`config.mk`:
```
export PLATFORM = ihp-sg13g2
export DESIGN_NAME = data_cache_writeback_unit
export DESIGN_NICKNAME = d
export VERILOG_FILES = /design/src/rtl/data_cache_writeback_unit.sv
export SDC_FILE = /design/constraint.sdc
export NUM_CORES = 1
export LEC_CHECK = 0
export BUFFER_PORTS_ARGS = -buffer_cell sg13g2_buf_4
export CAP_MARGIN = 40
export CORE_MARGIN = 25
export CORE_UTILIZATION = 40
export DETAILED_ROUTE_END_ITERATION = 8
export MAX_ROUTING_LAYER = Metal4
export PLACE_DENSITY_LB_ADDON = 0.05
export SLEW_MARGIN = 20
export SYNTH_ARGS = -nofsm -noshare
export SYNTH_HDL_FRONTEND = slang
export SYNTH_SLANG_ARGS = --single-unit
```
`constraint.sdc`:
```
create_clock -name clk_i -period 0.8 [get_ports clk_i]
set_input_delay 0.04 -clock clk_i [delete_from_list [all_inputs] [get_ports clk_i]]
set_output_delay 0.04 -clock clk_i [all_outputs]
set_load 0.05 [all_outputs]
```
`src/rtl/data_cache_writeback_unit.sv`:
```
// -----------------------------------------------------------------------------
// data_cache_writeback_unit
//
// Purpose:
//   Evicts one cache line on request. The unit reads the line's valid, dirty and
//   tag fields through read-only port 1 of a cache way. If the line is both
//   valid and dirty, it reads each data word of the block in turn and streams it
//   to memory over a valid/ready handshake. Once the block has been sent, or
//   nothing needed sending, it reports completion with a single-cycle done pulse.
//
// Ports:
//   clk_i, rst_n_i         clock, asynchronous active-low reset
//   writeback_start_i      eviction request, accepted only while idle
//   writeback_index_i      victim line index, captured with the request
//   writeback_busy_o       high whenever the unit is not idle
//   writeback_done_o       one-cycle completion pulse
//   writeback_written_o    qualifies done: 1 = the block went to memory
//   port1_*                read-only way port (synchronous read, 1-cycle latency)
//   mem_*                  write-beat stream to memory (valid/ready, last marker)
// -----------------------------------------------------------------------------
module data_cache_writeback_unit #(
  parameter int ADDR_WIDTH  = 8,
  parameter int TAG_SIZE    = 20,
  parameter int BLOCK_WORDS = 4,
  parameter int CHIP_ADDR   = $clog2(BLOCK_WORDS),
  parameter int PHYS_ADDR   = 32
) (
  input  logic                  clk_i,
  input  logic                  rst_n_i,
  input  logic                  writeback_start_i,
  input  logic [ADDR_WIDTH-1:0] writeback_index_i,
  output logic                  writeback_busy_o,
  output logic                  writeback_done_o,
  output logic                  writeback_written_o,
  output logic [3:0]            port1_enable_o,
  output logic [CHIP_ADDR-1:0]  port1_chip_select_o,
  output logic [ADDR_WIDTH-1:0] port1_address_o,
  output logic                  port1_read_o,
  input  logic                  port1_valid_i,
  input  logic                  port1_dirty_i,
  input  logic [TAG_SIZE-1:0]   port1_tag_i,
  input  logic [31:0]           port1_word_i,
  output logic                  mem_valid_o,
  input  logic                  mem_ready_i,
  output logic [PHYS_ADDR-1:0]  mem_address_o,
  output logic [31:0]           mem_data_o,
  output logic                  mem_last_o
);

  typedef enum logic [2:0] {
    IDLE,
    TAG_READ,
    TAG_CHECK,
    WORD_READ,
    WORD_LATCH,
    WORD_SEND,
    DONE
  } state_t;

  // Field enables driven to the way: {valid, dirty, tag, data}.
  localparam logic [3:0] EN_STATUS = 4'b1110;
  localparam logic [3:0] EN_DATA   = 4'b0001;

  localparam logic [CHIP_ADDR-1:0] LAST_WORD = CHIP_ADDR'(BLOCK_WORDS - 1);

  state_t                 state_reg,   state_next;
  logic [ADDR_WIDTH-1:0]  index_reg,   index_next;
  logic [TAG_SIZE-1:0]    tag_reg,     tag_next;
  logic [CHIP_ADDR-1:0]   cnt_reg,     cnt_next;
  logic [31:0]            data_reg,    data_next;
  logic                   written_reg, written_next;

  logic last_word;

  // The counter is compared against the final word explicitly, so it stops at
  // BLOCK_WORDS-1 and never relies on wrapping to end the block.
  assign last_word = (cnt_reg == LAST_WORD);

  // Address, chip-select and data outputs come straight from the captured
  // registers, so they hold their last value outside the active states and
  // are all zero after reset.
  assign port1_address_o     = index_reg;
  assign port1_chip_select_o = cnt_reg;
  assign mem_address_o       = {tag_reg, index_reg, cnt_reg, 2'b00};
  assign mem_data_o          = data_reg;

  always_ff @(posedge clk_i or negedge rst_n_i) begin
    if (!rst_n_i) begin
      state_reg   <= IDLE;
      index_reg   <= '0;
      tag_reg     <= '0;
      cnt_reg     <= '0;
      data_reg    <= '0;
      written_reg <= 1'b0;
    end else begin
      state_reg   <= state_next;
      index_reg   <= index_next;
      tag_reg     <= tag_next;
      cnt_reg     <= cnt_next;
      data_reg    <= data_next;
      written_reg <= written_next;
    end
  end

  always_comb begin
    state_next          = state_reg;
    index_next          = index_reg;
    tag_next            = tag_reg;
    cnt_next            = cnt_reg;
    data_next           = data_reg;
    written_next        = written_reg;
    port1_read_o        = 1'b0;
    port1_enable_o      = 4'b0000;
    mem_valid_o         = 1'b0;
    mem_last_o          = 1'b0;
    writeback_done_o    = 1'b0;
    writeback_written_o = 1'b0;
    writeback_busy_o    = (state_reg != IDLE);

    case (state_reg)
      IDLE: begin
        if (writeback_start_i) begin
          index_next   = writeback_index_i;
          written_next = 1'b0;
          state_next   = TAG_READ;
        end
      end

      TAG_READ: begin
        port1_read_o   = 1'b1;
        port1_enable_o = EN_STATUS;
        state_next     = TAG_CHECK;
      end

      // Way data is only guaranteed during the cycle after the read edge, so
      // the decision and the tag capture both happen here.
      TAG_CHECK: begin
        tag_next = port1_tag_i;
        if (port1_valid_i && port1_dirty_i) begin
          cnt_next   = '0;
          state_next = WORD_READ;
        end else begin
          written_next = 1'b0;
          state_next   = DONE;
        end
      end

      WORD_READ: begin
        port1_read_o   = 1'b1;
        port1_enable_o = EN_DATA;
        state_next     = WORD_LATCH;
      end

      // The word is registered so the beat stays stable however long the
      // memory holds off ready.
      WORD_LATCH: begin
        data_next  = port1_word_i;
        state_next = WORD_SEND;
      end

      WORD_SEND: begin
        mem_valid_o = 1'b1;
        mem_last_o  = last_word;
        if (mem_ready_i) begin
          if (last_word) begin
            written_next = 1'b1;
            state_next   = DONE;
          end else begin
            cnt_next   = cnt_reg + CHIP_ADDR'(1);
            state_next = WORD_READ;
          end
        end
      end

      DONE: begin
        writeback_done_o    = 1'b1;
        writeback_written_o = written_reg;
        state_next          = IDLE;
      end

      default: begin
        state_next = IDLE;
      end
    endcase
  end

endmodule

```
-- Word-level counts from Yosys, hierarchy flattened
Cells that the tools add are included.
- flip-flop bits (word level): 66
- bits in latches: 0
- memory bits (writable): 0
- ROM bits: 0
- input bits: 66
- logic and storage cells: 50
- memories: 0
- add/sub/neg operators: 1
- multiply operators: 0
- divide/modulo/power cells: 0
- order comparisons: 0
- equal/unequal tests: 13
- shift-type cells: 0
- muxes and demuxes: 20
- bitwise logic cells: 0
- reductions and logical operators: 10
- operators by type and width (kind ; count):
    $pmux 3 s6 ; 1
    $mux 3 ; 4
    $ne 2x2->1 const B ; 6
    $eq 3x3->1 const B ; 3
    $mux 1 ; 9
    $pmux 4 s2 ; 1
    $eq 3x2->1 const B ; 2
    $mux 2 ; 3
    $reduce_bool 3->1 ; 2
    $reduce_and 5->1 ; 1
    $pmux 2 s2 ; 1
    $reduce_and 2->1 ; 2
    $reduce_and 4->1 ; 1
    $eq 3x1->1 const B ; 1
    $logic_not 3->1 ; 1
    $pmux 1 s3 ; 1
    $add 2x1->2 const B ; 1
    $eq 2x2->1 const B ; 1
    $reduce_bool 2->1 ; 1
    $reduce_or 2->1 ; 1
    $logic_and 1x1->1 ; 1

-- Logic depth before layout (Yosys ltp)
Gate-level depths: netlist of the first run.
- depth after elaboration: 4
- mapped depth: 5
- gate-level depth less buffers: 4

-- Worst setup path after synthesis of the first run
Ideal clock, no wire load.
- path kind: reg2out
- start point: register state_reg[0]
- end point: output port1_enable_o[2]
- data arrival time: 1564 ps
- slack: -804 ps
- stages on the path, launching flop included: 5
- path buffers: 2
- cells stage by stage: dfrbpq_1 > buf_2 > nor2b_1 > nor2b_1 > buf_1
- cells in the longest elaborated chain, start to end: 2
- ends and longest elaborated chain (element ; line ; source):
    start, declared ; 66 ; state_t state_reg, state_next;
    start signal, assigned ; 96 ; state_reg <= state_next;
    $eq 3x2->1 or $eq 3x1->1 (tied branches) ; 120 ; case (state_reg)
    $pmux 4 s2 * ; 120 ;
    end, declared ; 35 ; output logic [3:0] port1_enable_o,
Mark *: on every way between the ends. The rest lies on a longest branch, timed or not.

-- Worst setup path in the final report of the first run
- start point: register state_reg[0]
- end point: output writeback_busy_o
- cells in the longest elaborated chain, start to end: 1
- ends and longest elaborated chain (element ; line ; source):
    $reduce_bool 3->1 ; 118 ; writeback_busy_o = (state_reg != IDLE);
    end, declared ; 32 ; output logic writeback_busy_o,
Every way passes these cells.

==> results.py, run 1 <==
metrics = {
    "sta": {
        "finalCritPeriodShare_pct": 133.2,
        "drv_fanout": 1,
        "slew-limit-headroom_pct": 89.82,
        "slew_violations": 0,
        "fmaxAchievable_mhz": 938.2,
        "clock_skew_ns": 0.004788,
        "fin_hold_ws_ns": 0.04628,
        "worstMarginPinSlew_ns": 0.2554,
        "final_hold_viol_count": 0,
        "fin_ws_ns": -0.2659,
        "rsz0062_at_grt": "true",
        "setup_viol": 75,
        "finalCriticalPeriod_ns": 1.066,
    },
    "cts": {
        "cts-buffers-inserted": 17,
        "clkLatencyLatePin_ns": 0.33,
        "cts_tree": "done",
        "clockBufferDepth": 2,
        "cts_num_sinks": 66,
        "clkTransAtPathRegs_ns": 0.03,
        "cts_root_buf": "buf_4",
        "htree_levels": 4,
    },
    "worst_setup_path": {
        "crit_fanout": 4,
        "path_class": "reg -> out",
        "critPathLaunch": "state_reg[0]",
        "critPathRequiredTime_ns": 0.76,
        "start_kind": "register",
        "critPathArrivalTime_ns": 1.03,
        "reg2reg_to": "tag_reg[16]",
        "r2r_cells": 6,
        "regToRegStartpoint": "state_reg[0]",
        "cp-end-kind": "output pin",
        "reg2reg_slack_ns": -0.25,
    },
    "global_route": {
        "grt_start_max_net_pins": 17,
        "grt_antenna_before_repair": 0,
        "grt_pass1_wl_um": 22010,
        "grt_pass1_vias": 2798,
        "grt_overflow": 0,
        "grt_usage_pct": 10.79,
    },
    "finish": {
        "fin_nets": 529,
        "syn_to_final_growth_pct": 89.28,
        "diodes": 0,
        "largest_reg_flops": 32,
        "drive_gt1_share_pct": 48.11,
        "fin_cells": 476,
        "fillers": 434,
    },
    "routing": {
        "drt-initial-drc-count": 88,
        "viasPerCell": 5.179,
        "via_count": 2465,
        "drcViolationCount": 0,
        "wirelength_um": 15100,
        "drtPass1Iterations": 4,
        "wl_per_cell_um": 31.72,
        "antenna_left": 0,
    },
    "hold_path": {
        "hp-start": "port1_valid_i",
        "whs_path_depth": 4,
        "hold_path.class": "in -> reg",
        "whs_endpoint": "port1_chip_select_o[1]",
    },
    "power_and_ir_drop": {
        "seqPwrFrac_pct": 36.9,
        "switching_power_w": 0.007057,
        "swShare_pct": 34.38,
        "p_leak_nw": 296.1,
        "power_frac_comb_pct": 50.8,
        "p_int_w": 0.01347,
        "powerDensity_nw_per_um2": 2144,
        "ir_worst_vdd_uv": 29760,
        "power_frac_clock_pct": 12.4,
        "fin_total_pwr_w": 0.02053,
    },
    "logic_synthesis": {
        "yosysMostFrequentCell": "dfrbpq_1",
        "yosysWarnings": 1,
        "yosys-top-cells-count": "66 x dfrbpq_1, 60 x mux2_1, 14 x buf_1, 6 x buf_8, 6 x o21ai_1",
        "ys_ff_latch": 66,
        "syn_area_um2": 5059,
        "yosys-top-cells-area": "dfrbpq_1 64%, mux2_1 22%, buf_8 2.8%, buf_1 2.0%, o21ai_1 1.1%",
        "syn_area_per_cell_um2": 25.68,
        "yosysTopAreaCell": "dfrbpq_1",
        "synthFlopType": "dfrbpq_1",
        "syn_inst": 197,
        "synth_top_area_share_pct": 63.92,
        "synthDistinctLibCells": 28,
        "ys_seq_area_share_pct": 63.92,
    },
    "die": {
        "die_w_um": 162.5,
        "die_h_um": 162.5,
        "initial_utilization_pct": 41.26,
        "io_pins": 150,
        "row_count": 29,
        "n_tap_cell": 0,
        "die-area_um2": 26390,
        "core-area_um2": 12260,
    },
    "place": {
        "dpl.cell_count": 365,
        "gp_congestion": 0.7485,
        "hpwlAfterDp_um": 10420,
        "io_buffers": 147,
    },
    "status": {
        "status": "complete, but fails checks",
        "violations": "fanout limit, setup timing",
    },
    "flow_run": {
        "cap_violations": 0,
    },
}
-- critical path: stages, from the launching register on --
cell and delay, ns:
dfrbpq_2 0.20, buf_1 0.12, nor2_2 0.09, buf_1 0.10, nand2b_1 0.07, buf_4 0.11
-- power by group through the flow --
stage | Combinational, W | Sequential [W] | Clock [W]
after CTS | 0.0101 | 0.00752 | 0.00257
after global routing | 0.0109 | 0.00774 | 0.00272
after detailed placement | 0.00886 | 0.00752 | 0
final | 0.0104 | 0.00757 | 0.00254
after global placement | 0.00878 | 0.00752 | 0
after floorplan | 0.00323 | 0.00991 | 0
-- repair_timing --
| action | CTS | global route |
|---|---|---|
| resized for setup | 50 | 21 |
| endpoints found under the setup margin | 71 | 79 |
| endpoints found under the hold margin | 73 | 0 |
| hold buffers | 62 | 0 |
| setup buffers | 16 | 2 |
| pin swaps | 9 | 6 |
-- logic make-up (layout without fill, tap and decap cells) --
kind of cell,after synthesis,in the layout,synth area share [%]
DFF,66,66,63.92
muxes,60,60,21.52
and+or+nand+nor,31,31,5.882
buffers and inverters,26,304,5.882
AOI/OAI and AO/OA,11,11,2.080
xor gates and xnor gates,2,2,0.5739
other,1,2,0.1435
-- how the worst max path moves through the flow --
| stage | endpoint | slack [ns] | cells after the start |
|---|---|---|---|
| after floorplan | port1_enable_o[2] | -0.31 | 4 |
| after global placement | mem_data_o[27] | -0.04 | 5 |
| after detailed placement | mem_data_o[29] | -0.08 | 5 |
| after CTS | port1_enable_o[1] | -0.27 | 4 |
| after global routing | port1_enable_o[2] | -0.35 | 4 |
| final | writeback_busy_o | -0.27 | 5 |
-- routing by layer --
metal | up-vias | wire length, um | track usage (%)
Metal2 | 1157 | 8217 | 19.66
Metal4 | 0 | 72 | 0
Metal5 | - | 0 | -
Metal3 | 38 | 6808 | 12.28
Metal1 | 1270 | - | -
-- cells in the final DEF (no fill, tap or decap), types with 5 or more instances in the layout --
cell             n
mux2_1          60
nor2_2           5
nor2b_2          5
dfrbpq_1        60
buf_16           5
buf_8           47
buf_2           14
o21ai_1          6
buf_4          136
nand2_1          5
dfrbpq_2         6
dlygate4sd3_1   62
inv_1           16
buf_1           23
-- per-stage QoR --
step / TNS, ns / worst slack [ns] / utilization [%] / area [um2]
floorplan: -3.057 / -0.3092 / - / 5133
global placement: -1.387 / -0.04208 / 60.34 / 7397
detailed placement: -2.485 / -0.08022 / 60.34 / 7397
CTS: -11.32 / -0.2663 / 76.72 / 9406
global route: -18.14 / -0.3458 / 78.10 / 9575
finish: -13.82 / -0.2659 / 78.10 / 9575
-- cell type report --
class | count | area [um2] | share of cell area, %
inverters | 3 | 29.03 | 0.3032
repair buffers | 269 | 4217 | 44.04
multi-input cells | 104 | 1595 | 16.66
tie cells | 2 | 14.52 | 0.1516
clock buffers | 18 | 399.2 | 4.169
clock inverters | 14 | 76.20 | 0.7959
flip-flops and latches | 66 | 3244 | 33.88
(Power assumes the default switching activity.)
==> run 2, diff against run 1 <==
- ABC_AREA: not set -> 1
==> run 2 against run 1 <==
  * The flow still finishes with violations (fanout limit, setup timing)
  * Cell count is 3.8% higher
  * Non-clock buffer count is 6 higher
  * Clock skew is 0.0010 ns lower
  * First-iteration DRC count is 8.0% higher
  * Combinational power is 9% lower
  * Critical path type unchanged
  * Largest cell class unchanged
==> results.py, run 2 <==
metrics = {
    "logic_synthesis": {
        "ys_seq_area_share_pct": 63.99,
        "syn_area_per_cell_um2": 24.53,
        "yosysMostFrequentCell": "dfrbpq_1",
        "syn_area_um2": 5053,
        "yosys-top-cells-area": "dfrbpq_1 64%, mux2_1 22%, nand2_1 2.4%, buf_8 2.3%, buf_1 2.0%",
        "yosysTopAreaCell": "dfrbpq_1",
        "synthDistinctLibCells": 21,
        "yosys-top-cells-count": "66 x dfrbpq_1, 60 x mux2_1, 17 x nand2_1, 14 x buf_1, 8 x inv_1",
        "synth_simple_gate_area_share_pct": 8.151,
        "ys_ff_latch": 66,
        "synth_compound_area_share_pct": 0.3591,
        "synth_comb_area_leader": "multiplexers",
        "synthFlopType": "dfrbpq_1",
        "synth_top_area_share_pct": 63.99,
        "syn_inst": 206,
        "synth-xor-area-share_pct": 0,
        "yosysWarnings": 1,
        "synthMuxAreaShare_pct": 21.54,
    },
    "worst_setup_path": {
        "max_stage_delay_ns": 0.20,
        "cpMostUsedCell": "nor2_2",
        "regToRegStartpoint": "state_reg[0]",
        "critPathArrivalTime_ns": 0.98,
        "critPathRequiredTime_ns": 0.76,
        "critPathLaunch": "state_reg[0]",
        "cp-end-kind": "output pin",
        "path_class": "reg -> out",
        "crit_chain": "inv_4, nor2_2, buf_1, inv_2, nor2_2, buf_8",
        "crit_fanout": 3,
        "reg2reg_slack_ns": -0.21,
        "start_kind": "register",
        "cp_slowest_cell": "dfrbpq_2",
    },
    "routing": {
        "viasPerCell": 4.933,
        "antenna_left": 0,
        "routed-wl-metal3_um": 5889,
        "drcViolationCount": 0,
        "wirelength_um": 14450,
        "wl_metal2_um": 8428,
        "drt-initial-drc-count": 95,
        "via_count": 2437,
        "wl_per_cell_um": 29.26,
        "metal4WireLength_um": 135,
        "drtPass1Iterations": 4,
    },
    "status": {
        "status": "complete, but fails checks",
        "violations": "fanout limit, setup timing",
    },
    "global_route": {
        "grt_pass1_vias": 2743,
        "grt_antenna_before_repair": 0,
        "grt_start_max_net_pins": 17,
        "grt_pass1_wl_um": 21460,
        "grt_overflow": 0,
        "grt_usage_pct": 10.51,
    },
    "cts": {
        "cts_tree": "done",
        "clockBufferDepth": 2,
        "cts_root_buf": "buf_4",
        "clkLatencyLatePin_ns": 0.33,
        "clkTransAtPathRegs_ns": 0.03,
        "htree_levels": 4,
        "cts-buffers-inserted": 17,
        "cts_num_sinks": 66,
    },
    "sta": {
        "final.setup.tns_ns": -8.984,
        "setup_viol": 75,
        "rsz0062_at_grt": "true",
        "clock_skew_ns": 0.003757,
        "finalCriticalPeriod_ns": 1.024,
        "finalCritPeriodShare_pct": 128.0,
        "slew-limit-headroom_pct": 91.17,
        "drv_fanout": 1,
        "worstMarginPinSlew_ns": 0.2214,
        "slew_violations": 0,
        "fin_ws_ns": -0.2242,
        "final_hold_viol_count": 0,
        "fmaxAchievable_mhz": 976.4,
    },
    "power_and_ir_drop": {
        "p_leak_nw": 296.3,
        "ir_worst_vdd_uv": 21220,
        "powerDensity_nw_per_um2": 2048,
        "fin_total_pwr_w": 0.01944,
    },
    "place": {
        "place_ws_ns": -0.1112,
        "gp_congestion": 0.7217,
        "dpl.cell_count": 376,
        "io_buffers": 147,
        "hpwlAfterDp_um": 10270,
    },
    "finish": {
        "multi_input_area_um2": 1559,
        "fillers": 458,
        "final_cell_mix": "136 x buf_4, 63 x dlygate4sd3_1, 63 x dfrbpq_1",
        "fin_cells": 494,
        "syn_to_final_growth_pct": 87.83,
        "largest_reg_flops": 32,
        "fin_nets": 547,
        "register_area_um2": 3239,
        "layout_commonest_cell": "buf_4",
        "drive_gt1_share_pct": 46.76,
        "diodes": 0,
        "fin_util_pct": 77.42,
    },
    "die": {
        "n_tap_cell": 0,
        "io_pins": 150,
        "die_w_um": 162.4,
        "row_count": 29,
        "die_h_um": 162.4,
        "die-area_um2": 26370,
        "core-area_um2": 12260,
        "initial_utilization_pct": 41.22,
    },
    "flow_run": {
        "cap_violations": 0,
    },
    "hold_path": {
        "hold_path.class": "in -> reg",
        "hp-start": "port1_valid_i",
    },
}
## run 2: cell count changes after synthesis, sizes merged, moves of 2 or more
cell,previous run,this run
nand3,1,4
nor2b,5,2
inv,3,11
buf,23,20
o21ai,6,0
nand2b,3,1
nand2,7,23
nand3b,2,0
nor4,2,0
nor2,5,11
## run 2: area by class of cell
class | instances | share of cell area [%]
Clock buffer | 18 | 4.206
Clock inverter | 14 | 0.8029
Inverter | 11 | 0.9176
Multi-Input combinational cell | 108 | 16.42
Sequential cell | 66 | 34.12
Tie cell | 2 | 0.1529
Timing Repair Buffer | 275 | 43.38
## run 2: logic make-up after synthesis
group / after synthesis
AND/OR/NAND/NOR: 46
other: 1
AO/OA/AOI/OAI: 2
buffers and inverters: 31
multiplexers: 60
flip-flops: 66
## run 2: repair_timing
item | CTS | global route
gates resized for setup | 37 | 16
setup endpoints to repair | 78 | 80
setup buffers | 18 | 9
endpoints found under the hold margin | 63 | 2
hold buffers | 62 | 1
pin swaps | 7 | 12
## run 2: layer usage
metal | track usage [%] | part of all wire [%]
Metal4 | 0.2756 | 0.93
Metal3 | 11.28 | 41
Metal2 | 19.74 | 58
Metal5 | - | 0
## run 2: path summary, 6_finish.rpt
kind / end / cells past startpoint
max reg2reg: port1_address_o[3] / 7
max in group asynchronous: mem_data_o[10] / 4
min reg2reg: written_reg / 2
min in group asynchronous: port1_address_o[5] / 3
max: port1_enable_o[1] / 6
min: port1_chip_select_o[1] / 6
## run 2: through the flow
| step | instance area (um2) | hold slack, ns |
|---|---|---|
| 3_3_place_gp | 7446 | 0.2345 |
| 4_1_cts | 9339 | 0.009019 |
| 2_1_floorplan | 5126 | 0.1370 |
| 5_1_grt | 9491 | 0.1191 |
| 6_report | 9491 | 0.09825 |
| 3_5_place_dp | 7446 | 0.2351 |
## run 2: worst max-delay path: cells and delay by family, from the launching register on
kind / cells / cell delay [ns]
and+or+nand+nor: 2 / 0.18
DFF: 1 / 0.20
buffers and inverters: 4 / 0.27
## run 2: power breakdown
group	internal, W	switching, W	total, W
clock	0.00157	0.000961	0.00253
sequential	0.00674	0.000663	0.00740
combinational	0.00442	0.00509	0.00951
